File: src/rtl/exe_pkg.sv
// Shared definitions for the execute stage: ALU command encodings,
// shift-type codes, forwarding-select codes, flag bit positions and
// a rotate helper used by operand-2 generation.
package exe_pkg;

  localparam logic [3:0] EXE_MOV = 4'b0001;
  localparam logic [3:0] EXE_MVN = 4'b1001;
  localparam logic [3:0] EXE_ADD = 4'b0010;
  localparam logic [3:0] EXE_ADC = 4'b0011;
  localparam logic [3:0] EXE_SUB = 4'b0100;
  localparam logic [3:0] EXE_SBC = 4'b0101;
  localparam logic [3:0] EXE_AND = 4'b0110;
  localparam logic [3:0] EXE_ORR = 4'b0111;
  localparam logic [3:0] EXE_EOR = 4'b1000;

  localparam logic [1:0] SHIFT_LSL = 2'b00;
  localparam logic [1:0] SHIFT_LSR = 2'b01;
  localparam logic [1:0] SHIFT_ASR = 2'b10;
  localparam logic [1:0] SHIFT_ROR = 2'b11;

  localparam logic [1:0] FWD_ID     = 2'b00;
  localparam logic [1:0] FWD_MEM    = 2'b01;
  localparam logic [1:0] FWD_WB     = 2'b10;
  localparam logic [1:0] FWD_ID_ALT = 2'b11;

  localparam int FLAG_N = 3;
  localparam int FLAG_Z = 2;
  localparam int FLAG_C = 1;
  localparam int FLAG_V = 0;

  // Rotate a 32-bit word right by 0..31 positions.
  function automatic logic [31:0] ror32(input logic [31:0] val, input logic [4:0] amt);
    logic [63:0] dbl;
    dbl = {val, val} >> amt;
    return dbl[31:0];
  endfunction

endpackage

File: src/rtl/exe_stage_if.sv
// Execute-stage bus: ID/EX inputs, EX/MEM results and branch outputs.
// Forwarding signals exist only when EXE_FORWARDING_EN is defined.
interface exe_stage_if;
  logic        freeze;
  logic        wb_en_in, mem_r_en_in, mem_w_en_in, b_in, s_in, imm_in;
  logic [3:0]  exe_cmd_in, dest_in;
  logic [11:0] shift_operand_in;
  logic [23:0] signed_imm_24_in;
  logic [31:0] pc_in, val_rn_in, val_rm_in;
`ifdef EXE_FORWARDING_EN
  logic [1:0]  sel_src1, sel_src2;
  logic [31:0] mem_fwd_val, wb_fwd_val;
`endif
  logic        wb_en, mem_r_en, mem_w_en;
  logic [31:0] alu_res, val_rm;
  logic [3:0]  dest;
  logic        branch_taken;
  logic [31:0] branch_addr;
  logic [3:0]  status;

  modport master (
    output freeze, wb_en_in, mem_r_en_in, mem_w_en_in, b_in, s_in, imm_in,
           exe_cmd_in, dest_in, shift_operand_in, signed_imm_24_in,
           pc_in, val_rn_in, val_rm_in,
    input  wb_en, mem_r_en, mem_w_en, alu_res, val_rm, dest,
           branch_taken, branch_addr, status
`ifdef EXE_FORWARDING_EN
    , output sel_src1, sel_src2, mem_fwd_val, wb_fwd_val
`endif
  );

  modport slave (
    input  freeze, wb_en_in, mem_r_en_in, mem_w_en_in, b_in, s_in, imm_in,
           exe_cmd_in, dest_in, shift_operand_in, signed_imm_24_in,
           pc_in, val_rn_in, val_rm_in,
    output wb_en, mem_r_en, mem_w_en, alu_res, val_rm, dest,
           branch_taken, branch_addr, status
`ifdef EXE_FORWARDING_EN
    , input sel_src1, sel_src2, mem_fwd_val, wb_fwd_val
`endif
  );
endinterface

File: src/rtl/val2_gen.sv
// Operand-2 generator: rotated 8-bit immediate, 12-bit memory offset,
// or shifted register (LSL/LSR/ASR/ROR by a 5-bit amount).
module val2_gen
  import exe_pkg::*;
(
  input  logic        imm,
  input  logic        mem_en,
  input  logic [11:0] shift_operand,
  input  logic [31:0] val_rm,
  output logic [31:0] val2
);

  logic [4:0] amt_s;
  assign amt_s = shift_operand[11:7];

  // Select the operand-2 form; a zero shift amount passes Rm unchanged.
  always_comb begin
    val2 = 32'd0;
    if (imm) begin
      val2 = ror32({24'd0, shift_operand[7:0]}, {shift_operand[11:8], 1'b0});
    end else if (mem_en) begin
      val2 = {20'd0, shift_operand};
    end else begin
      case (shift_operand[6:5])
        SHIFT_LSL: val2 = val_rm << amt_s;
        SHIFT_LSR: val2 = val_rm >> amt_s;
        SHIFT_ASR: val2 = 32'($signed(val_rm) >>> amt_s);
        SHIFT_ROR: val2 = ror32(val_rm, amt_s);
        default:   val2 = val_rm;
      endcase
    end
  end

endmodule

File: src/rtl/exe_stage.sv
// Execute stage: ALU, {N,Z,C,V} status register, EX/MEM pipeline register
// and branch target calculation. Optional operand forwarding is enabled by
// defining EXE_FORWARDING_EN.
module exe_stage
  import exe_pkg::*;
(
  input  logic      clk,
  input  logic      rst,
  exe_stage_if.slave bus
);

  logic [31:0] op_a_s, op_rm_s, val2_s, alu_res_s;
  logic [32:0] sum_s;
  logic        carry_s, ovf_s, valid_op_s;
  logic [3:0]  next_status_s;

  logic        wb_en_r, mem_r_en_r, mem_w_en_r;
  logic [31:0] alu_res_r, val_rm_r;
  logic [3:0]  dest_r, status_r;

`ifdef EXE_FORWARDING_EN
  // Pick operand A and Rm from the ID value or the later-stage results.
  always_comb begin
    op_a_s  = bus.val_rn_in;
    op_rm_s = bus.val_rm_in;
    case (bus.sel_src1)
      FWD_MEM: op_a_s = bus.mem_fwd_val;
      FWD_WB:  op_a_s = bus.wb_fwd_val;
      default: op_a_s = bus.val_rn_in;
    endcase
    case (bus.sel_src2)
      FWD_MEM: op_rm_s = bus.mem_fwd_val;
      FWD_WB:  op_rm_s = bus.wb_fwd_val;
      default: op_rm_s = bus.val_rm_in;
    endcase
  end
`else
  assign op_a_s  = bus.val_rn_in;
  assign op_rm_s = bus.val_rm_in;
`endif

  val2_gen u_val2_gen (
    .imm           (bus.imm_in),
    .mem_en        (bus.mem_r_en_in | bus.mem_w_en_in),
    .shift_operand (bus.shift_operand_in),
    .val_rm        (op_rm_s),
    .val2          (val2_s)
  );

  // ALU: result plus carry/overflow; logical ops keep the previous C and V.
  always_comb begin
    sum_s      = 33'd0;
    alu_res_s  = 32'd0;
    carry_s    = status_r[FLAG_C];
    ovf_s      = status_r[FLAG_V];
    valid_op_s = 1'b1;
    case (bus.exe_cmd_in)
      EXE_MOV: alu_res_s = val2_s;
      EXE_MVN: alu_res_s = ~val2_s;
      EXE_ADD, EXE_ADC: begin
        sum_s = {1'b0, op_a_s} + {1'b0, val2_s}
              + ((bus.exe_cmd_in == EXE_ADC) ? {32'd0, status_r[FLAG_C]} : 33'd0);
        alu_res_s = sum_s[31:0];
        carry_s   = sum_s[32];
        ovf_s     = (op_a_s[31] == val2_s[31]) && (alu_res_s[31] != op_a_s[31]);
      end
      EXE_SUB, EXE_SBC: begin
        sum_s = {1'b0, op_a_s} + {1'b0, ~val2_s}
              + ((bus.exe_cmd_in == EXE_SBC) ? {32'd0, status_r[FLAG_C]} : 33'd1);
        alu_res_s = sum_s[31:0];
        carry_s   = sum_s[32];
        ovf_s     = (op_a_s[31] != val2_s[31]) && (alu_res_s[31] != op_a_s[31]);
      end
      EXE_AND: alu_res_s = op_a_s & val2_s;
      EXE_ORR: alu_res_s = op_a_s | val2_s;
      EXE_EOR: alu_res_s = op_a_s ^ val2_s;
      default: valid_op_s = 1'b0;
    endcase
  end

  assign next_status_s = {alu_res_s[31], (alu_res_s == 32'd0), carry_s, ovf_s};

  // Status register: updates only for flag-setting valid ops when not frozen.
  always_ff @(posedge clk or posedge rst) begin
    if (rst) begin
      status_r <= 4'd0;
    end else if (!bus.freeze && bus.s_in && valid_op_s) begin
      status_r <= next_status_s;
    end else begin
      status_r <= status_r;
    end
  end

  // EX/MEM pipeline register: loads every unfrozen edge, holds under freeze.
  always_ff @(posedge clk or posedge rst) begin
    if (rst) begin
      wb_en_r    <= 1'b0;
      mem_r_en_r <= 1'b0;
      mem_w_en_r <= 1'b0;
      alu_res_r  <= 32'd0;
      val_rm_r   <= 32'd0;
      dest_r     <= 4'd0;
    end else if (!bus.freeze) begin
      wb_en_r    <= bus.wb_en_in;
      mem_r_en_r <= bus.mem_r_en_in;
      mem_w_en_r <= bus.mem_w_en_in;
      alu_res_r  <= alu_res_s;
      val_rm_r   <= op_rm_s;
      dest_r     <= bus.dest_in;
    end else begin
      wb_en_r    <= wb_en_r;
      mem_r_en_r <= mem_r_en_r;
      mem_w_en_r <= mem_w_en_r;
      alu_res_r  <= alu_res_r;
      val_rm_r   <= val_rm_r;
      dest_r     <= dest_r;
    end
  end

  assign bus.wb_en    = wb_en_r;
  assign bus.mem_r_en = mem_r_en_r;
  assign bus.mem_w_en = mem_w_en_r;
  assign bus.alu_res  = alu_res_r;
  assign bus.val_rm   = val_rm_r;
  assign bus.dest     = dest_r;
  assign bus.status   = status_r;

  assign bus.branch_taken = bus.b_in;
  assign bus.branch_addr  = bus.pc_in + {{6{bus.signed_imm_24_in[23]}}, bus.signed_imm_24_in, 2'b00};

endmodule

File: src/flat_wrapper.sv
// flat-port wrapper written by rule: the top's interface ports become plain ports
module exe_stage_flat import exe_pkg::*;
  (clk, rst, bus_freeze, bus_wb_en_in, bus_mem_r_en_in, bus_mem_w_en_in, bus_b_in, bus_s_in, bus_imm_in, bus_exe_cmd_in, bus_dest_in, bus_shift_operand_in, bus_signed_imm_24_in, bus_pc_in, bus_val_rn_in, bus_val_rm_in, bus_wb_en, bus_mem_r_en, bus_mem_w_en, bus_alu_res, bus_val_rm, bus_dest, bus_branch_taken, bus_branch_addr, bus_status);
  exe_stage_if bus_i ();
  input  logic clk;
  input  logic rst;
  input wire logic [$bits(bus_i.freeze)-1:0] bus_freeze;
  input wire logic [$bits(bus_i.wb_en_in)-1:0] bus_wb_en_in;
  input wire logic [$bits(bus_i.mem_r_en_in)-1:0] bus_mem_r_en_in;
  input wire logic [$bits(bus_i.mem_w_en_in)-1:0] bus_mem_w_en_in;
  input wire logic [$bits(bus_i.b_in)-1:0] bus_b_in;
  input wire logic [$bits(bus_i.s_in)-1:0] bus_s_in;
  input wire logic [$bits(bus_i.imm_in)-1:0] bus_imm_in;
  input wire logic [$bits(bus_i.exe_cmd_in)-1:0] bus_exe_cmd_in;
  input wire logic [$bits(bus_i.dest_in)-1:0] bus_dest_in;
  input wire logic [$bits(bus_i.shift_operand_in)-1:0] bus_shift_operand_in;
  input wire logic [$bits(bus_i.signed_imm_24_in)-1:0] bus_signed_imm_24_in;
  input wire logic [$bits(bus_i.pc_in)-1:0] bus_pc_in;
  input wire logic [$bits(bus_i.val_rn_in)-1:0] bus_val_rn_in;
  input wire logic [$bits(bus_i.val_rm_in)-1:0] bus_val_rm_in;
  output wire logic [$bits(bus_i.wb_en)-1:0] bus_wb_en;
  output wire logic [$bits(bus_i.mem_r_en)-1:0] bus_mem_r_en;
  output wire logic [$bits(bus_i.mem_w_en)-1:0] bus_mem_w_en;
  output wire logic [$bits(bus_i.alu_res)-1:0] bus_alu_res;
  output wire logic [$bits(bus_i.val_rm)-1:0] bus_val_rm;
  output wire logic [$bits(bus_i.dest)-1:0] bus_dest;
  output wire logic [$bits(bus_i.branch_taken)-1:0] bus_branch_taken;
  output wire logic [$bits(bus_i.branch_addr)-1:0] bus_branch_addr;
  output wire logic [$bits(bus_i.status)-1:0] bus_status;
  assign bus_i.freeze = bus_freeze;
  assign bus_i.wb_en_in = bus_wb_en_in;
  assign bus_i.mem_r_en_in = bus_mem_r_en_in;
  assign bus_i.mem_w_en_in = bus_mem_w_en_in;
  assign bus_i.b_in = bus_b_in;
  assign bus_i.s_in = bus_s_in;
  assign bus_i.imm_in = bus_imm_in;
  assign bus_i.exe_cmd_in = bus_exe_cmd_in;
  assign bus_i.dest_in = bus_dest_in;
  assign bus_i.shift_operand_in = bus_shift_operand_in;
  assign bus_i.signed_imm_24_in = bus_signed_imm_24_in;
  assign bus_i.pc_in = bus_pc_in;
  assign bus_i.val_rn_in = bus_val_rn_in;
  assign bus_i.val_rm_in = bus_val_rm_in;
  assign bus_wb_en = bus_i.wb_en;
  assign bus_mem_r_en = bus_i.mem_r_en;
  assign bus_mem_w_en = bus_i.mem_w_en;
  assign bus_alu_res = bus_i.alu_res;
  assign bus_val_rm = bus_i.val_rm;
  assign bus_dest = bus_i.dest;
  assign bus_branch_taken = bus_i.branch_taken;
  assign bus_branch_addr = bus_i.branch_addr;
  assign bus_status = bus_i.status;
  exe_stage u_core (.clk(clk), .rst(rst), .bus(bus_i));
endmodule
File: config.mk
export PLATFORM = asap7
export DESIGN_NAME = exe_stage_flat
export DESIGN_NICKNAME = d
export VERILOG_FILES = /design/src/rtl/exe_pkg.sv /design/src/rtl/exe_stage_if.sv /design/src/rtl/val2_gen.sv /design/src/rtl/exe_stage.sv /design/src/flat_wrapper.sv
export SDC_FILE = /design/constraint.sdc
export NUM_CORES = 1
export LEC_CHECK = 0
export BUFFER_PORTS_ARGS = -buffer_cell BUFx2_ASAP7_75t_R
export CAP_MARGIN = 10
export CORE_ASPECT_RATIO = 0.7
export CORE_MARGIN = 1
export CORE_UTILIZATION = 58
export CORNER = WC
export CTS_BUF_LIST = BUFx4_ASAP7_75t_R
export CTS_CLUSTER_DIAMETER = 40
export DETAILED_ROUTE_END_ITERATION = 12
export PLACE_DENSITY_LB_ADDON = 0.25
export SYNTH_ARGS = -nofsm -noshare
export SYNTH_HDL_FRONTEND = slang
export SYNTH_HIERARCHICAL = 1
export SYNTH_MINIMUM_KEEP_SIZE = 0
export SYNTH_SLANG_ARGS = --single-unit
File: constraint.sdc
# times in ps, capacitances in fF
create_clock -name clk -period 2450 [get_ports clk]
set_clock_uncertainty 20 [all_clocks]
set_input_delay 245 -clock clk [delete_from_list [all_inputs] [get_ports clk]]
set_output_delay 245 -clock clk [all_outputs]
set_load 3 [all_outputs]
File: asap7_excerpts/config.mk
# Excerpt of asap7/config.mk
# The design's config.mk overrides what is set with ?=.
export DONT_USE_CELLS          = *x1p*_ASAP7* *xp*_ASAP7*
export DONT_USE_CELLS          += SDF* ICG*
export IO_PLACER_H             ?= M4
export IO_PLACER_V             ?= M5
export PLACE_DENSITY ?= 0.60
export MIN_ROUTING_LAYER       ?= M2
export MIN_CLK_ROUTING_LAYER   ?= M4
export MAX_ROUTING_LAYER       ?= M7
File: asap7_excerpts/tech.lef
# Excerpt of asap7/lef/asap7_tech_1x_201209.lef
LAYER M1
  TYPE ROUTING ;
  DIRECTION VERTICAL ;
  PITCH 0.036 ;
  WIDTH 0.018 ;
END M1
LAYER M2
  TYPE ROUTING ;
  DIRECTION HORIZONTAL ;
  WIDTH 0.018 ;
  PITCH 0.045 0.036 ;
END M2
LAYER M3
  TYPE ROUTING ;
  DIRECTION VERTICAL ;
  PITCH 0.036 ;
  WIDTH 0.018 ;
END M3
LAYER M4
  TYPE ROUTING ;
  DIRECTION HORIZONTAL ;
  PITCH 0.048 ;
  WIDTH 0.024 ;
END M4
LAYER M5
  TYPE ROUTING ;
  DIRECTION VERTICAL ;
  PITCH 0.048 ;
  WIDTH 0.024 ;
END M5
LAYER M6
  TYPE ROUTING ;
  DIRECTION HORIZONTAL ;
  PITCH 0.064 ;
  WIDTH 0.032 ;
END M6
LAYER M7
  TYPE ROUTING ;
  DIRECTION VERTICAL ;
  PITCH 0.064 ;
  WIDTH 0.032 ;
  TYPE ROUTING ;
  DIRECTION VERTICAL ;
END M7
# Excerpt of asap7/lef/asap7sc7p5t_28_R_1x_220121a.lef
SITE asap7sc7p5t
  CLASS CORE ;
  SIZE 0.054 BY 0.270 ;
END asap7sc7p5t
File: asap7_excerpts/setRC.tcl
# Excerpt of asap7/setRC.tcl
# kohm/um and fF/um, for estimates until the routed wires are extracted.
set_layer_rc -layer M2 -resistance 4.62311E-02 -capacitance 1.84542E-01
set_layer_rc -layer M3 -resistance 3.63251E-02 -capacitance 1.53955E-01
set_layer_rc -layer M4 -resistance 2.03083E-02 -capacitance 1.89434E-01
set_layer_rc -layer M5 -resistance 1.93005E-02 -capacitance 1.71593E-01
set_layer_rc -layer M6 -resistance 1.18619E-02 -capacitance 1.76146E-01
set_layer_rc -layer M7 -resistance 1.25311E-02 -capacitance 1.47030E-01
set_wire_rc -signal -resistance 3.23151E-02 -capacitance 1.73323E-01
set_wire_rc -clock -resistance 5.13971E-02 -capacitance 1.44549E-01
File: asap7_excerpts/cells.lib
/* Parts of the Liberty data used for synthesis and timing (excerpt, values as in the source).
   Cells: for some kinds of gate, the type with the most instances after synthesis of the first run.
   Some cells of the worst setup path after layout of the first run are included. Some of that
   path's arcs have their delay table, with only the index points near the path's slews and loads.
   Of an arc's conditions, only those that set its delay on the path are kept. The other tables are
   samples, cut to their first index points. Units and nominal conditions, the same in each file,
   are given once. Other cells, attributes and tables are omitted. */
/* asap7/lib/NLDM/asap7sc7p5t_AO_RVT_SS_nldm_211120.lib.gz */
library (asap7sc7p5t_AO_RVT_SS_nldm_211120) {
  delay_model : table_lookup;
  capacitive_load_unit (1,ff);
  leakage_power_unit : "1pW";
  time_unit : "1ps";
  voltage_unit : "1V";
  input_threshold_pct_fall : 50;
  input_threshold_pct_rise : 50;
  nom_temperature : 100;
  nom_voltage : 0.63;
  output_threshold_pct_fall : 50;
  output_threshold_pct_rise : 50;
  slew_lower_threshold_pct_fall : 10;
  slew_lower_threshold_pct_rise : 10;
  slew_upper_threshold_pct_fall : 90;
  slew_upper_threshold_pct_rise : 90;
  operating_conditions (PVT_0P63V_100C) {
    process : 1;
    temperature : 100;
    voltage : 0.63;
  }
  power_lut_template (power_template_7x7_x1) {
    variable_1 : input_transition_time;
    variable_2 : total_output_net_capacitance;
  }
  cell (AO21x1_ASAP7_75t_R) {
    area : 0.08748;
    leakage_power () {
      value : 1595.57;
    }
    pin (Y) {
      direction : output;
      function : "(A1 * A2) + (B)";
      internal_power () {
        related_pin : "B";
        when : "(!A1 * !A2)";
        rise_power (power_template_7x7_x1) {
          index_1 ("5, 10, 20");
          index_2 ("0.72, 1.44");
          values ( \
            "0.0825674, 0.085276", \
            "0.0801757, 0.0829891", \
            "0.0757783, 0.0782676" \
          );
        }
      }
    }
    pin (A1) {
      direction : input;
      capacitance : 0.514506;
      rise_capacitance : 0.514506;
      fall_capacitance : 0.50706;
    }
    pin (A2) {
      direction : input;
      capacitance : 0.528252;
      rise_capacitance : 0.528014;
      fall_capacitance : 0.528252;
    }
    pin (B) {
      direction : input;
      capacitance : 0.529141;
      rise_capacitance : 0.525341;
      fall_capacitance : 0.529141;
    }
  }
}
/* asap7/lib/NLDM/asap7sc7p5t_INVBUF_RVT_SS_nldm_220122.lib.gz */
library (asap7sc7p5t_INVBUF_RVT_SS_nldm_211120) {
  lu_table_template (delay_template_7x7_x1) {
    variable_1 : input_net_transition;
    variable_2 : total_output_net_capacitance;
  }
  cell (BUFx2_ASAP7_75t_R) {
    area : 0.0729;
    leakage_power () {
      value : 1885.9;
    }
    pin (Y) {
      direction : output;
      function : "A";
    }
    pin (A) {
      direction : input;
      capacitance : 0.5065;
      rise_capacitance : 0.5065;
      fall_capacitance : 0.506375;
    }
  }
  cell (INVx1_ASAP7_75t_R) {
    area : 0.04374;
    leakage_power () {
      value : 707.158;
    }
    pin (Y) {
      direction : output;
      function : "!A";
      timing () {
        related_pin : "A";
        timing_sense : negative_unate;
        timing_type : combinational;
        cell_fall (delay_template_7x7_x1) {
          index_1 ("40, 80");
          index_2 ("0.72, 1.44, 2.88");
          values ( \
            "17.9629, 23.5335, 31.9242", \
            "24.2246, 32.2549, 44.0278" \
          );
        }
      }
    }
    pin (A) {
      direction : input;
      capacitance : 0.578766;
      rise_capacitance : 0.578766;
      fall_capacitance : 0.578112;
    }
  }
}
/* asap7/lib/NLDM/asap7sc7p5t_OA_RVT_SS_nldm_211120.lib.gz */
library (asap7sc7p5t_OA_RVT_SS_nldm_211120) {
  lu_table_template (delay_template_7x7_x1) {
    variable_1 : input_net_transition;
    variable_2 : total_output_net_capacitance;
  }
  cell (OA211x2_ASAP7_75t_R) {
    area : 0.11664;
    leakage_power () {
      value : 2244.72;
    }
    pin (Y) {
      direction : output;
      function : "(A1 * B * C) + (A2 * B * C)";
      timing () {
        related_pin : "C";
        timing_sense : positive_unate;
        timing_type : combinational;
        when : "(A1 * A2 * B)";
        cell_fall (delay_template_7x7_x1) {
          index_1 ("80, 160, 320");
          index_2 ("1.44, 2.88");
          values ( \
            "82.7357, 88.9136", \
            "109.168, 115.834", \
            "146.833, 154.321" \
          );
        }
      }
    }
    pin (A1) {
      direction : input;
      capacitance : 0.452518;
      rise_capacitance : 0.450054;
      fall_capacitance : 0.452518;
    }
    pin (A2) {
      direction : input;
      capacitance : 0.481403;
      rise_capacitance : 0.481403;
      fall_capacitance : 0.480953;
    }
    pin (B) {
      direction : input;
      capacitance : 0.364942;
      rise_capacitance : 0.364942;
      fall_capacitance : 0.359935;
    }
    pin (C) {
      direction : input;
      capacitance : 0.375156;
      rise_capacitance : 0.375156;
      fall_capacitance : 0.368269;
    }
  }
}
/* asap7/lib/NLDM/asap7sc7p5t_SIMPLE_RVT_SS_nldm_211120.lib.gz */
library (asap7sc7p5t_SIMPLE_RVT_SS_nldm_211120) {
  lu_table_template (delay_template_7x7_x1) {
    variable_1 : input_net_transition;
    variable_2 : total_output_net_capacitance;
  }
  power_lut_template (power_template_7x7_x1) {
    variable_1 : input_transition_time;
    variable_2 : total_output_net_capacitance;
  }
  cell (AND2x2_ASAP7_75t_R) {
    area : 0.08748;
    leakage_power () {
      value : 2258.46;
    }
    pin (Y) {
      direction : output;
      function : "(A * B)";
      internal_power () {
        related_pin : "B";
        rise_power (power_template_7x7_x1) {
          index_1 ("5, 10, 20");
          index_2 ("1.44, 2.88");
          values ( \
            "0.138848, 0.144898", \
            "0.13715, 0.142799", \
            "0.133599, 0.138831" \
          );
        }
      }
    }
    pin (A) {
      direction : input;
      capacitance : 0.447496;
      rise_capacitance : 0.447496;
      fall_capacitance : 0.437154;
    }
    pin (B) {
      direction : input;
      capacitance : 0.490388;
      rise_capacitance : 0.489888;
      fall_capacitance : 0.490388;
    }
  }
  cell (AND3x1_ASAP7_75t_R) {
    area : 0.08748;
    pin (Y) {
      direction : output;
      function : "(A * B * C)";
      timing () {
        related_pin : "C";
        timing_sense : positive_unate;
        timing_type : combinational;
        cell_fall (delay_template_7x7_x1) {
          index_1 ("10, 20, 40, 80");
          index_2 ("0.72, 1.44");
          values ( \
            "23.9155, 27.985", \
            "27.5578, 31.6213", \
            "34.0864, 38.1808", \
            "43.0254, 47.39" \
          );
        }
      }
    }
    pin (A) {
      direction : input;
      capacitance : 0.548668;
      rise_capacitance : 0.547046;
      fall_capacitance : 0.548668;
    }
    pin (B) {
      direction : input;
      capacitance : 0.511133;
      rise_capacitance : 0.511133;
      fall_capacitance : 0.501984;
    }
    pin (C) {
      direction : input;
      capacitance : 0.510343;
      rise_capacitance : 0.510343;
      fall_capacitance : 0.499426;
    }
  }
  cell (OR3x1_ASAP7_75t_R) {
    area : 0.08748;
    pin (Y) {
      direction : output;
      function : "(A) + (B) + (C)";
      timing () {
        related_pin : "B";
        timing_sense : positive_unate;
        timing_type : combinational;
        cell_fall (delay_template_7x7_x1) {
          index_1 ("20, 40");
          index_2 ("1.44, 2.88");
          values ( \
            "51.1394, 60.1678", \
            "55.5064, 64.4964" \
          );
        }
      }
    }
    pin (A) {
      direction : input;
      capacitance : 0.549179;
      rise_capacitance : 0.549179;
      fall_capacitance : 0.548439;
    }
    pin (B) {
      direction : input;
      capacitance : 0.510903;
      rise_capacitance : 0.504309;
      fall_capacitance : 0.510903;
    }
    pin (C) {
      direction : input;
      capacitance : 0.511424;
      rise_capacitance : 0.50249;
      fall_capacitance : 0.511424;
    }
  }
}
The excerpt's cells in the synthesized netlist of the first run.
Instances and area: AO21x1 (count 255, area 22.307 µm²); AND2x2 (count 245, area 21.433 µm²); INVx1 (count 213, area 9.317 µm²); OA211x2 (count 176, area 20.529 µm²); BUFx2 (count 153, area 11.154 µm²); OR3x1 (count 113, area 9.885 µm²); AND3x1 (count 89, area 7.786 µm²); types not in the excerpt (49) (count 1244, area 172.904 µm²); all cells (count 2488, area 275.314 µm²).

Slew, load and delay along the final worst setup path of the first run. With extracted wires. A load is pins plus wire; the timer also models wire resistance, so a delay can differ from the table's value at that load.

Kind: input to register. Input arrival: 245.0 ps.

Arcs: BUFx3 (pins A -> Y, transitions rise -> rise, wire delay to the input 0.1 ps, slew at the input 0.2 ps, fanout 42, load 30.28 fF, arc delay 77.6 ps, arrival at the output 322.7 ps); INVx2 (pins A -> Y, transitions rise -> fall, wire delay to the input 11.9 ps, slew at the input 165.1 ps, fanout 34, load 22.29 fF, arc delay 114.3 ps, arrival at the output 448.9 ps); BUFx2 (pins A -> Y, transitions fall -> fall, wire delay to the input 9.3 ps, slew at the input 157.2 ps, fanout 37, load 22.31 fF, arc delay 114.0 ps, arrival at the output 572.2 ps); OA211x2 (pins C -> Y, transitions fall -> fall, wire delay to the input 11.3 ps, slew at the input 136.8 ps, fanout 2, load 1.35 fF, arc delay 101.1 ps, arrival at the output 684.5 ps); OR3x1 (pins B -> Y, transitions fall -> fall, wire delay to the input 0.1 ps, slew at the input 26.7 ps, fanout 2, load 2.37 fF, arc delay 58.2 ps, arrival at the output 742.8 ps); OA211x2 (pins B -> Y, transitions fall -> fall, wire delay to the input 0.6 ps, slew at the input 38.9 ps, fanout 1, load 1.22 fF, arc delay 63.2 ps, arrival at the output 806.6 ps); NOR2x1 (pins B -> Y, transitions fall -> rise, wire delay to the input 0.2 ps, slew at the input 25.8 ps, fanout 2, load 1.56 fF, arc delay 23.6 ps, arrival at the output 830.4 ps); AO221x1 (pins A1 -> Y, transitions rise -> rise, wire delay to the input 0.3 ps, slew at the input 31.8 ps, fanout 1, load 1.44 fF, arc delay 52.1 ps, arrival at the output 882.8 ps); AO32x1 (pins A3 -> Y, transitions rise -> rise, wire delay to the input 0.3 ps, slew at the input 31.7 ps, fanout 6, load 7.78 fF, arc delay 86.7 ps, arrival at the output 969.7 ps); FAx1 (pins B -> CON, transitions rise -> fall, wire delay to the input 0.6 ps, slew at the input 124.4 ps, fanout 4, load 3.32 fF, arc delay 84.0 ps, arrival at the output 1054.4 ps); INVx1 (pins A -> Y, transitions fall -> rise, wire delay to the input 0.4 ps, slew at the input 98.7 ps, fanout 1, load 1.55 fF, arc delay 39.9 ps, arrival at the output 1094.6 ps); FAx1 (pins CI -> CON, transitions rise -> fall, wire delay to the input 0.2 ps, slew at the input 48.7 ps, fanout 2, load 1.85 fF, arc delay 44.6 ps, arrival at the output 1139.3 ps); FAx1 (pins CON -> SN, transitions fall -> rise, wire delay to the input 0.0 ps, slew at the input 74.0 ps, fanout 1, load 0.66 fF, arc delay 34.1 ps, arrival at the output 1173.5 ps); INVx1 (pins A -> Y, transitions rise -> fall, wire delay to the input 0.0 ps, slew at the input 62.2 ps, fanout 1, load 0.67 fF, arc delay 20.9 ps, arrival at the output 1194.4 ps); AND3x1 (pins C -> Y, transitions fall -> fall, wire delay to the input 0.0 ps, slew at the input 21.4 ps, fanout 1, load 0.61 fF, arc delay 27.4 ps, arrival at the output 1221.9 ps); OR4x1 (pins D -> Y, transitions fall -> fall, wire delay to the input 0.0 ps, slew at the input 12.3 ps, fanout 1, load 1.20 fF, arc delay 62.5 ps, arrival at the output 1284.4 ps); AOI22x1 (pins A2 -> Y, transitions fall -> rise, wire delay to the input 0.1 ps, slew at the input 27.3 ps, fanout 2, load 1.62 fF, arc delay 29.2 ps, arrival at the output 1313.7 ps); AND4x1 (pins C -> Y, transitions rise -> rise, wire delay to the input 0.1 ps, slew at the input 47.4 ps, fanout 1, load 0.58 fF, arc delay 49.8 ps, arrival at the output 1363.6 ps); AND4x1 (pins D -> Y, transitions rise -> rise, wire delay to the input 0.0 ps, slew at the input 21.7 ps, fanout 1, load 0.94 fF, arc delay 48.7 ps, arrival at the output 1412.3 ps); AND5x1 (pins E -> Y, transitions rise -> rise, wire delay to the input 0.1 ps, slew at the input 26.3 ps, fanout 1, load 1.27 fF, arc delay 66.4 ps, arrival at the output 1478.9 ps); AND5x1 (pins E -> Y, transitions rise -> rise, wire delay to the input 0.2 ps, slew at the input 32.3 ps, fanout 1, load 1.66 fF, arc delay 69.9 ps, arrival at the output 1548.9 ps); AND5x1 (pins E -> Y, transitions rise -> rise, wire delay to the input 0.2 ps, slew at the input 38.4 ps, fanout 1, load 1.32 fF, arc delay 68.7 ps, arrival at the output 1617.8 ps); AND5x1 (pins D -> Y, transitions rise -> rise, wire delay to the input 0.2 ps, slew at the input 32.9 ps, fanout 1, load 0.99 fF, arc delay 65.4 ps, arrival at the output 1683.5 ps); AO31x2 (pins A3 -> Y, transitions rise -> rise, wire delay to the input 0.1 ps, slew at the input 28.8 ps, fanout 1, load 0.59 fF, arc delay 32.2 ps, arrival at the output 1715.7 ps).

Arrival: 1715.7 ps. Required time: 2505.6 ps. Slack: 789.9 ps.

==> results of run 1 <==
## logic make-up after synthesis
| logic type | count (synthesis) | share of synthesized area, % |
|---|---|---|
| AND/OR/NAND/NOR | 833 | 27.4 |
| buffers and inverters | 414 | 9.52 |
| flip-flops | 75 | 10.3 |
| AO/OA/AOI/OAI | 961 | 41.6 |
| other | 1 | 0.0159 |
| adder cells (fa/ha/maj) | 85 | 4.18 |
| XOR/XNOR | 119 | 6.95 |
## cell usage in the layout, fill, tap and decap left out, types with 56 or more instances in the layout
| cell type | n |
|---|---|
| MAJx2 | 80 |
| DFFASRHQNx1 | 75 |
| TIEHIx1 | 75 |
| AND3x1 | 89 |
| NAND2x1 | 151 |
| AND2x2 | 245 |
| NOR2x1 | 73 |
| OAI21x1 | 56 |
| XOR2x2 | 70 |
| AOI21x1 | 62 |
| OR2x2 | 66 |
| AO21x1 | 255 |
| AO32x1 | 59 |
| OA21x2 | 127 |
| OR3x1 | 113 |
| BUFx2 | 262 |
| INVx1 | 208 |
| OA211x2 | 176 |
## state kept, by name, summed over array words and instances, names as in the netlist
signal / cells
u_core/bus.mem_r_en: 1
u_core/bus.val_rm: 32
u_core/bus.mem_w_en: 1
u_core/bus.status: 4
u_core/bus.dest: 4
u_core/bus.alu_res: 32
u_core/bus.wb_en: 1
## worst register-to-register path, stage delays in order (launching register included)
cell	delay [ps]
DFFASRHQNx1	111
INVx1	47
AND3x1	40
FAx1	67
INVx1	41
FAx1	55
INVx1	24
AO221x2	68
AO211x2	49
AO221x1	76
AO21x1	55
NAND2x1	19
AO32x1	59
AND5x1	70
AND5x1	69
AND5x1	66
AO31x2	32
## worst paths after layout
| check | endpoint | slack [ps] | cells after the start |
|---|---|---|---|
| max reg2reg | u_core/bus.status[2]$_DFFE_PP0P_ | 1461 | 16 |
| max in group asynchronous | u_core/bus.val_rm[13]$_DFFE_PP0N_ | 2089 | 3 |
| min reg2reg | u_core/bus.alu_res[11]$_DFFE_PP0N_ | 63 | 1 |
| min | u_core/bus.alu_res[11]$_DFFE_PP0N_ | 63 | 1 |
| min in group asynchronous | u_core/bus.alu_res[31]$_DFFE_PP0N_ | 136 | 2 |
| max | u_core/bus.status[2]$_DFFE_PP0P_ | 790 | 23 |
## synth_stat cells (all sizes together), types with 56 or more instances
| cell | number | area [µm²] |
|---|---|---|
| MAJ | 80 | 10.5 |
| AO32 | 59 | 6.88 |
| DFFASRHQN | 75 | 28.4 |
| OAI21 | 56 | 6.53 |
| NOR2 | 73 | 6.39 |
| AOI21 | 62 | 7.23 |
| INV | 216 | 9.51 |
| XOR2 | 70 | 11.2 |
| AO21 | 257 | 22.5 |
| OR2 | 67 | 5.89 |
| BUF | 198 | 16.7 |
| AND2 | 246 | 21.6 |
| OA211 | 176 | 20.5 |
| OR3 | 113 | 9.89 |
| OA21 | 127 | 13.0 |
| NAND2 | 153 | 13.5 |
| AND3 | 91 | 7.99 |
## report_power, final
part           internal (mW)  switching, mW
combinational         0.0571         0.0706
sequential            0.0273        0.00125
clock                0.00668         0.0116
## layer usage
layer | share of wire [%] | GRT usage [%]
M2 | 32 | 41.8
M6 | 0.51 | 0.373
M5 | 3.6 | 4.17
M7 | 0 | 0
M4 | 23 | 12.0
M3 | 41 | 29.5
## metrics by stage
stage	instance area, µm²	util (%)
after global placement	287	61.1
after CTS	288	61.4
after floorplan	279	-
final	288	61.4
after global routing	288	61.4
after detailed placement	287	61.1
## final cells by class
cell class	instances	area, µm²	area share [%]
clock buffer	10	1.02	0.354
clock inverter	6	0.510	0.177
inverter	216	9.65	3.35
multi-input combinational	1998	221	76.5
sequential	75	28.4	9.86
tap	168	4.90	1.70
tie	75	3.28	1.14
timing repair buffer	270	20.0	6.92
==> impl_metrics.py, run 1 <==
metrics = {
    "die": {
        "die_w_um": 28.0,
        "placementRows": 67,
        "die_area_um2": 567,
        "die_h_um": 20.2,
        "start_util_pct": 58.6,
        "io_pins": 257,
        "coreArea_um2": 470,
    },
    "pwr": {
        "total_power_uw": 178,
        "p_leak_nw": 3060,
        "p_per_area_nw_per_um2": 616,
        "irDropWorstVdd_mv": 0.285,
    },
    "timing": {
        "slew_headroom_pct": 16.0,
        "setup_violations": 0,
        "fin_tns_setup_ps": 0,
        "fin_crit_ps": 1660,
        "hold_violations": 0,
        "slew_viol_final": 0,
        "worst_slew_pin_slew_ps": 269,
        "layout_setup_ws_ps": 790,
        "grt_setup_unrepaired": "no",
        "fin_crit_sh_pct": 67.8,
        "fmax_mhz": 602,
        "holdWs_ps": 62.6,
    },
    "clock_tree": {
        "cts.clk_slew.worst_paths_ps": 39,
        "cts.repair.resized": 0,
        "cts_sinks": 75,
        "holdBufCountCts": 0,
        "cts_setup_buffers": 0,
        "ctsRootBufferMaster": "BUFx4",
        "numCtsBuffers": 9,
        "htreeDepth": 3,
        "cts_tree": "done",
        "clkLatencyLatePin_ps": 105,
        "clockBufferDepth": 2,
    },
    "detailed_routing": {
        "wl_m2_um": 2780,
        "ant_nets": 0,
        "wl_m3_um": 3590,
        "dr.pass1.iters": 4,
        "num_vias": 26835,
        "wire_per_inst_um": 3.11,
        "drcViolationCount": 0,
        "avgViaCountPerCell": 9.52,
        "wl_um": 8760,
        "drt-initial-drc-count": 1095,
        "m4_length_um": 2030,
    },
    "worst_setup_path": {
        "startpoint_type": "primary input",
        "critPathRequiredTime_ps": 2506,
        "worstSetupPathType": "in2reg",
        "cp-end-kind": "flop",
        "cp_max_fo": 42,
        "cp_common_cell": "AND5x1",
        "slowest_delay_ps": 114,
        "critPathTopFamily": "simple AND/OR/NAND/NOR gates",
        "worstPathArrival_ps": 1716,
        "crit_buf_inv": 5,
        "path_cells": "BUFx3 > INVx2 > BUFx2 > OA211x2 > OR3x1 > OA211x2 > NOR2x1 > AO221x1 > AO32x1 > FAx1 > INVx1 > FAx1 > INVx1 > AND3x1 > OR4x1 > AOI22x1 > AND4x1 > AND4x1 > AND5x1 > AND5x1 > AND5x1 > AND5x1 > AO31x2",
        "crit_path_start": "bus_shift_operand_in[7]",
        "worstReg2RegStart": "u_core/bus.status[1]$_DFFE_PP0P_",
        "crit_slowest_cell": "INVx2",
    },
    "synth": {
        "synth-seq-cells": 75,
        "yosys_warnings": 34,
        "synth.avg_cell_area_um2": 0.111,
        "ys_seq_area_share_pct": 10.3,
        "synthesis.area_um2": 275,
        "syn_inst": 2488,
        "yosys_most_used_dff": "DFFASRHQNx1",
        "async_flop_share_pct": 100,
        "ys_types": 56,
    },
    "worst_hold_path": {
        "min_path_type": "reg2reg",
        "worstHoldStart": "u_core/bus.alu_res[11]$_DFFE_PP0N_",
    },
    "place": {
        "io_buffers": 250,
        "routabilityCongestion": 0.712,
        "dp_cells": 2802,
        "place_hpwl_um": 6900,
        "dp_slack_ps": 738,
    },
    "grt": {
        "grt_first_pass_wirelength_um": 12700,
        "track_usage_pct": 17.8,
        "gr-total-overflow": 0,
        "grt_max_degree": 98,
        "grt_pass1_vias": 22568,
    },
    "finish": {
        "fill_cells": 2692,
        "drive_gt1_share_pct": 45.3,
        "fin_nets": 2799,
        "final_cells": 2818,
        "syn_to_final_growth_pct": 4.75,
        "num_antenna_cells": 0,
    },
    "status": {
        "status": "finished clean",
    },
    "flow_run": {
        "drv_cap": 0,
    },
}
Power figures use the tool's default switching activity.
==> inputs of run 2 (changes only) <==
--- a/config.mk
+++ b/config.mk
@@ -5,11 +5,12 @@
 export SDC_FILE = /design/constraint.sdc
 export NUM_CORES = 1
 export LEC_CHECK = 0
+export ABC_AREA = 1
 export BUFFER_PORTS_ARGS = -buffer_cell BUFx2_ASAP7_75t_R
 export CAP_MARGIN = 10
 export CORE_ASPECT_RATIO = 0.7
 export CORE_MARGIN = 1
-export CORE_UTILIZATION = 58
+export CORE_UTILIZATION = 56
 export CORNER = WC
 export CTS_BUF_LIST = BUFx4_ASAP7_75t_R
 export CTS_CLUSTER_DIAMETER = 40
==> constraint.sdc (replaced) <==
# times in ps, capacitances in fF
create_clock -name clk -period 1415 [get_ports clk]
set_clock_uncertainty 20 [all_clocks]
set_input_delay 141.5 -clock clk [delete_from_list [all_inputs] [get_ports clk]]
set_output_delay 141.5 -clock clk [all_outputs]
set_load 3 [all_outputs]
==> run 2 against run 1 <==
Combinational power up 79%. Die area up 8.0%. Total power up 75%. Synthesized cell count up 12%. First-iteration DRC count down 59%. Sequential cell count unchanged. Final area up 6.6%. Sequential share of layout area down 0.61 points. Non-clock buffer count up 15. Worst setup slack worse by 610 ps. Largest power group unchanged. Hold slack worse by 5.9 ps.
==> impl_metrics.py, run 2 <==
metrics = {
    "clock_tree": {
        "numCtsBuffers": 9,
        "clockBufferDepth": 2,
        "clkLatencyLatePin_ps": 91,
        "cts_tree": "done",
        "cts.clk_slew.worst_paths_ps": 33,
        "htreeDepth": 3,
        "cts.repair.resized": 0,
        "ctsRootBufferMaster": "BUFx4",
        "cts_setup_buffers": 0,
        "cts_sinks": 75,
        "holdBufCountCts": 0,
    },
    "synth": {
        "synthesis.area_um2": 289,
        "ys_types": 46,
        "ys_seq_area_share_pct": 9.83,
        "async_flop_share_pct": 100,
        "synth.avg_cell_area_um2": 0.104,
        "synth-seq-cells": 75,
        "yosys_most_used_dff": "DFFASRHQNx1",
        "yosys_warnings": 34,
        "yosys.area.top_type": "AOI21x1",
        "synth_most_common_cell": "AOI21x1",
        "synth.area.top_cells": "AOI21x1 (16%), OAI21x1 (15%), DFFASRHQNx1 (9.8%)",
        "yosysTopAreaCellShare_pct": 15.6,
        "syn_inst": 2778,
        "synth_common_cells": "AOI21x1 (386), OAI21x1 (371), INVx1 (369)",
    },
    "grt": {
        "grt_first_pass_wirelength_um": 12800,
        "track_usage_pct": 16.8,
        "grt_max_degree": 75,
        "grt_pass1_vias": 22563,
        "gr-total-overflow": 0,
    },
    "pwr": {
        "p_per_area_nw_per_um2": 1010,
        "total_power_uw": 311,
        "irDropWorstVdd_mv": 0.767,
        "p_leak_nw": 3200,
    },
    "die": {
        "coreArea_um2": 512,
        "die_area_um2": 613,
        "die_h_um": 21.0,
        "die_w_um": 29.2,
        "start_util_pct": 56.5,
        "io_pins": 257,
        "placementRows": 70,
    },
    "worst_hold_path": {
        "min_path_type": "in2reg",
        "holdPathEnd": "u_core/bus.dest[0]$_DFFE_PP0N_",
        "hold_depth": 2,
        "worstHoldStart": "bus_dest_in[0]",
    },
    "worst_setup_path": {
        "cp_max_fo": 18,
        "startpoint_type": "primary input",
        "reg2regPathDepth": 19,
        "worstPathArrival_ps": 1294,
        "critPathRequiredTime_ps": 1477,
        "timing.rr.end": "u_core/bus.status[2]$_DFFE_PP0P_",
        "cp-end-kind": "flop",
        "worst-r2r-setup-slack_ps": 551,
        "worstSetupPathType": "in2reg",
        "worstReg2RegStart": "u_core/bus.status[1]$_DFFE_PP0P_",
    },
    "detailed_routing": {
        "num_vias": 26207,
        "wire_per_inst_um": 2.76,
        "avgViaCountPerCell": 8.21,
        "wl_um": 8810,
        "drt-initial-drc-count": 447,
        "drcViolationCount": 0,
        "m4_length_um": 1830,
        "dr.pass1.iters": 4,
        "wl_m2_um": 3130,
        "wl_m3_um": 3550,
        "ant_nets": 0,
    },
    "flow_run": {
        "drv_cap": 0,
    },
    "place": {
        "post_dp_cell_area_um2": 306,
        "routabilityCongestion": 0.689,
        "io_buffers": 250,
        "place_hpwl_um": 7450,
        "dp_cells": 3176,
    },
    "timing": {
        "hold_violations": 0,
        "slew_viol_final": 0,
        "fin_tns_setup_ps": 0,
        "worst_slew_pin_slew_ps": 280,
        "setup_violations": 0,
        "fmax_mhz": 812,
        "slew_headroom_pct": 12.6,
        "grt_setup_unrepaired": "no",
        "fin_crit_sh_pct": 87.1,
        "fin_crit_ps": 1232,
    },
    "finish": {
        "num_antenna_cells": 0,
        "layout_commonest_cell": "AOI21x1",
        "fin_nets": 3165,
        "syn_to_final_growth_pct": 6.32,
        "mostFrequentLayoutCells": "AOI21x1 (386), OAI21x1 (371), INVx1 (366)",
        "fill_cells": 3006,
        "final_cells": 3191,
        "drive_gt1_share_pct": 25.2,
        "fin_area_um2": 308,
    },
    "status": {
        "status": "finished clean",
    },
}
-- run 2: cell count changes after synthesis, sizes merged, moves of 50 or more --
cell / change
AOI21: +324
OA211: -164
AO32: -53
AO21: -50
OR3: -101
INV: +170
OR2: -55
MAJ: -73
BUF: -61
NAND2: +151
NOR2: +255
AND2: -68
OAI21: +315
-- run 2: worst max-delay path: stages --
cell     delay, ps
BUFx4           62
BUFx2           88
NAND2x1         60
AOI21x1         36
OAI21x1         43
INVx1           23
OAI21x1         27
AO21x1          35
AND3x1          48
OAI21x1         49
FAx1            76
INVx1           57
FAx1            91
INVx1           52
NAND2x1         42
AOI21x1         22
AOI21x1         33
OAI21x1         44
NAND2x1         37
AND3x1          45
OAI21x1         17
NAND2x1         38
NOR2x1          26
NAND3x1         30
NOR2x1          24
NAND2x1         22
OAI21x1         16
-- run 2: worst max path at each step --
stage	startpoint	depth (start not counted)	slack, ps	endpoint
2_1_floorplan	bus_shift_operand_in[8]	27	338	u_core/bus.status[2]$_DFFE_PP0P_
3_3_place_gp	bus_shift_operand_in[7]	27	132	u_core/bus.status[2]$_DFFE_PP0P_
3_5_place_dp	bus_shift_operand_in[7]	27	110	u_core/bus.status[2]$_DFFE_PP0P_
4_1_cts	bus_shift_operand_in[7]	27	206	u_core/bus.status[2]$_DFFE_PP0P_
5_1_grt	bus_shift_operand_in[7]	27	151	u_core/bus.status[2]$_DFFE_PP0P_
6_report	bus_shift_operand_in[7]	27	183	u_core/bus.status[2]$_DFFE_PP0P_
-- run 2: per-stage QoR --
stage	utilization [%]	hold slack, ps	setup WS [ps]
floorplan	-	59.9	338
global placement	59.8	68.9	132
detailed placement	59.8	70.8	110
CTS	60.0	54.0	206
global route	60.0	50.8	151
finish	60.0	56.7	183
-- run 2: layout make-up --
| class | count | area (µm²) | area share (%) |
|---|---|---|---|
| Multi-Input combinational cell | 2179 | 231 | 75.0 |
| Sequential cell | 75 | 28.4 | 9.25 |
| Timing Repair Buffer | 285 | 21.2 | 6.90 |
| Inverter | 386 | 17.4 | 5.66 |
| Tap cell | 176 | 5.13 | 1.67 |
| Tie cell | 75 | 3.28 | 1.07 |
| Clock buffer | 9 | 0.919 | 0.299 |
| Clock inverter | 6 | 0.423 | 0.137 |
-- run 2: cells by family after synthesis --
family / synth area share (%)
other cells: 0.0151
fa+ha+maj: 0.670
buf+inv: 10.4
xor+xnor: 5.88
compound gates: 43.4
simple gates: 29.9
flops: 9.83
-- run 2: per-layer routing --
| metal | track usage, % | up-vias |
|---|---|---|
| M2 | 41.4 | 13748 |
| M4 | 9.31 | 296 |
| M1 | - | 9528 |
| M7 | 0 | - |
| M3 | 28.3 | 2623 |
| M5 | 3.50 | 10 |
| M6 | 0 | 2 |
-- run 2: where the power goes --
part           leakage [nW]  switching, mW  internal, mW
registers               172        0.00413        0.0461
clock network          20.9         0.0167        0.0102
logic                  3010          0.145        0.0858
total                  3200          0.166         0.142
==> inputs of run 3 (changes only) <==
--- a/config.mk
+++ b/config.mk
@@ -13,9 +13,9 @@
 export CORE_UTILIZATION = 56
 export CORNER = WC
 export CTS_BUF_LIST = BUFx4_ASAP7_75t_R
-export CTS_CLUSTER_DIAMETER = 40
+export CTS_CLUSTER_DIAMETER = 5
 export DETAILED_ROUTE_END_ITERATION = 12
-export PLACE_DENSITY_LB_ADDON = 0.25
+export PLACE_DENSITY_LB_ADDON = 0.3
 export SYNTH_ARGS = -nofsm -noshare
 export SYNTH_HDL_FRONTEND = slang
 export SYNTH_HIERARCHICAL = 1
==> run 3 against run 2 <==
Fmax shrank 0.69%. Sequential share of layout area is essentially flat. Final cell count is the same. Sequential cell count is the same. First-iteration DRC count grew 2.2%. Non-clock buffer count shrank 1. Routed wire length grew 0.58%. Clock power grew 7%. Total power grew 1.0%. Core utilization is essentially flat.
==> impl_metrics.py, run 3 (synthesized netlist as in run 2, its figures left out) <==
metrics = {
    "pwr": {
        "p_per_area_nw_per_um2": 1020,
        "total_power_uw": 314,
        "irDropWorstVdd_mv": 0.760,
        "p_leak_nw": 3200,
    },
    "detailed_routing": {
        "ant_nets": 0,
        "drt-initial-drc-count": 457,
        "drcViolationCount": 0,
        "avgViaCountPerCell": 8.23,
        "wire_per_inst_um": 2.78,
        "wl_um": 8860,
        "num_vias": 26255,
        "dr.pass1.iters": 4,
    },
    "clock_tree": {
        "clkLatencyLatePin_ps": 93,
        "cts_sinks": 75,
        "clockBufferDepth": 2,
        "htreeDepth": 3,
        "numCtsBuffers": 9,
        "holdBufCountCts": 0,
        "cts_tree": "done",
        "ctsRootBufferMaster": "BUFx4",
        "cts.clk_slew.worst_paths_ps": 38,
        "cts.repair.resized": 0,
        "cts_setup_buffers": 0,
    },
    "worst_setup_path": {
        "cp_max_fo": 57,
        "worst-r2r-setup-slack_ps": 577,
        "worstPathArrival_ps": 1305,
        "reg2regPathDepth": 18,
        "worstReg2RegStart": "u_core/bus.status[1]$_DFFE_PP0P_",
        "critPathRequiredTime_ps": 1479,
        "worstSetupPathType": "in2reg",
        "startpoint_type": "primary input",
        "timing.rr.end": "u_core/bus.status[2]$_DFFE_PP0P_",
        "cp-end-kind": "flop",
    },
    "place": {
        "place_hpwl_um": 7510,
        "io_buffers": 250,
        "post_dp_cell_area_um2": 306,
        "routabilityCongestion": 0.702,
    },
    "die": {
        "die_h_um": 21.0,
        "io_pins": 257,
        "die_area_um2": 613,
        "placementRows": 70,
        "die_w_um": 29.2,
        "coreArea_um2": 512,
        "start_util_pct": 56.5,
    },
    "finish": {
        "drive_gt1_share_pct": 25.2,
        "syn_to_final_growth_pct": 6.36,
        "fill_cells": 2928,
        "layout_commonest_cell": "AOI21x1",
        "num_antenna_cells": 0,
        "fin_nets": 3164,
        "mostFrequentLayoutCells": "AOI21x1 (386), OAI21x1 (371), INVx1 (366)",
        "fin_area_um2": 308,
    },
    "status": {
        "status": "finished clean",
    },
    "worst_hold_path": {
        "min_path_type": "in2reg",
        "worstHoldStart": "bus_dest_in[0]",
        "hold_depth": 2,
        "holdPathEnd": "u_core/bus.dest[0]$_DFFE_PP0N_",
    },
    "grt": {
        "grt_first_pass_wirelength_um": 12900,
        "track_usage_pct": 16.9,
        "grt_pass1_vias": 22691,
        "gr-total-overflow": 0,
        "grt_max_degree": 75,
    },
    "timing": {
        "fmax_mhz": 806,
        "fin_crit_ps": 1241,
        "worst_slew_pin_slew_ps": 277,
        "fin_tns_setup_ps": 0,
        "slew_headroom_pct": 13.5,
        "hold_violations": 0,
        "setup_violations": 0,
        "fin_crit_sh_pct": 87.7,
        "grt_setup_unrepaired": "no",
        "slew_viol_final": 0,
    },
    "flow_run": {
        "drv_cap": 0,
    },
}
run 3: cell count changes in the layout (fill, tap and decap cells not counted):
| cell | previous run | this run |
|---|---|---|
| BUFx2 | 268 | 270 |
| BUFx6f | 0 | 2 |
| BUFx5 | 5 | 6 |
| BUFx3 | 8 | 2 |
| BUFx4 | 13 | 14 |
run 3: where the power goes:
group          leakage [nW]  total (mW)  internal (mW)  switching, mW
sequential              172      0.0505         0.0461        0.00426
combinational          3010       0.235         0.0860          0.146
clock                  22.5      0.0288         0.0112         0.0176
run 3: worst max-delay path, stage by stage:
cell	delay, ps
BUFx4	34
BUFx5	104
BUFx2	155
OAI21x1	56
AOI21x1	37
OAI21x1	21
AOI21x1	28
NOR2x1	26
NAND2x1	23
OAI21x1	19
NAND2x1	62
XOR2x2	67
INVx1	68
NAND2x1	55
NOR2x1	29
OR2x2	42
AOI211x1	48
NAND2x1	36
OAI21x1	35
AOI21x1	27
OAI21x1	36
NAND3x1	38
NOR2x1	26
NAND2x1	25
OAI21x1	17
run 3: how the worst max path moves through the flow:
| stage | start | endpoint | slack, ps | cells past startpoint |
|---|---|---|---|---|
| 2_1_floorplan | bus_shift_operand_in[8] | u_core/bus.status[2]$_DFFE_PP0P_ | 338 | 27 |
| 3_3_place_gp | bus_shift_operand_in[8] | u_core/bus.status[2]$_DFFE_PP0P_ | 137 | 24 |
| 3_5_place_dp | bus_shift_operand_in[8] | u_core/bus.status[2]$_DFFE_PP0P_ | 123 | 25 |
| 4_1_cts | bus_shift_operand_in[8] | u_core/bus.status[2]$_DFFE_PP0P_ | 223 | 25 |
| 5_1_grt | bus_shift_operand_in[8] | u_core/bus.status[2]$_DFFE_PP0P_ | 166 | 25 |
| 6_report | bus_shift_operand_in[8] | u_core/bus.status[2]$_DFFE_PP0P_ | 174 | 25 |
run 3: metal layers:
| metal | up-vias | track usage (%) | wire (µm) |
|---|---|---|---|
| M5 | 16 | 2.96 | 257 |
| M2 | 13714 | 41.1 | 3030 |
| M4 | 313 | 11.8 | 2080 |
| M3 | 2685 | 27.5 | 3490 |
| M1 | 9527 | - | - |
| M6 | 0 | 0 | 15 |
| M7 | - | 0 | 0 |
run 3: final cells by class:
cell class,instances,area (µm²),area share (%)
multi-input combinational,2179,231,75.0
inverter,386,17.4,5.65
tie,75,3.28,1.07
sequential,75,28.4,9.24
tap,176,5.13,1.67
clock inverter,6,0.423,0.137
timing repair buffer,284,21.3,6.91
clock buffer,10,1.02,0.332
run 3: metrics by stage:
stage	worst slack [ps]	hold slack, ps	util (%)	std cells
2_1_floorplan	338	59.9	-	2852
3_3_place_gp	137	75.5	59.8	3175
3_5_place_dp	123	71.8	59.8	3175
4_1_cts	223	50.2	60.0	3191
5_1_grt	166	46.8	60.0	3191
6_report	174	52.3	60.0	3191
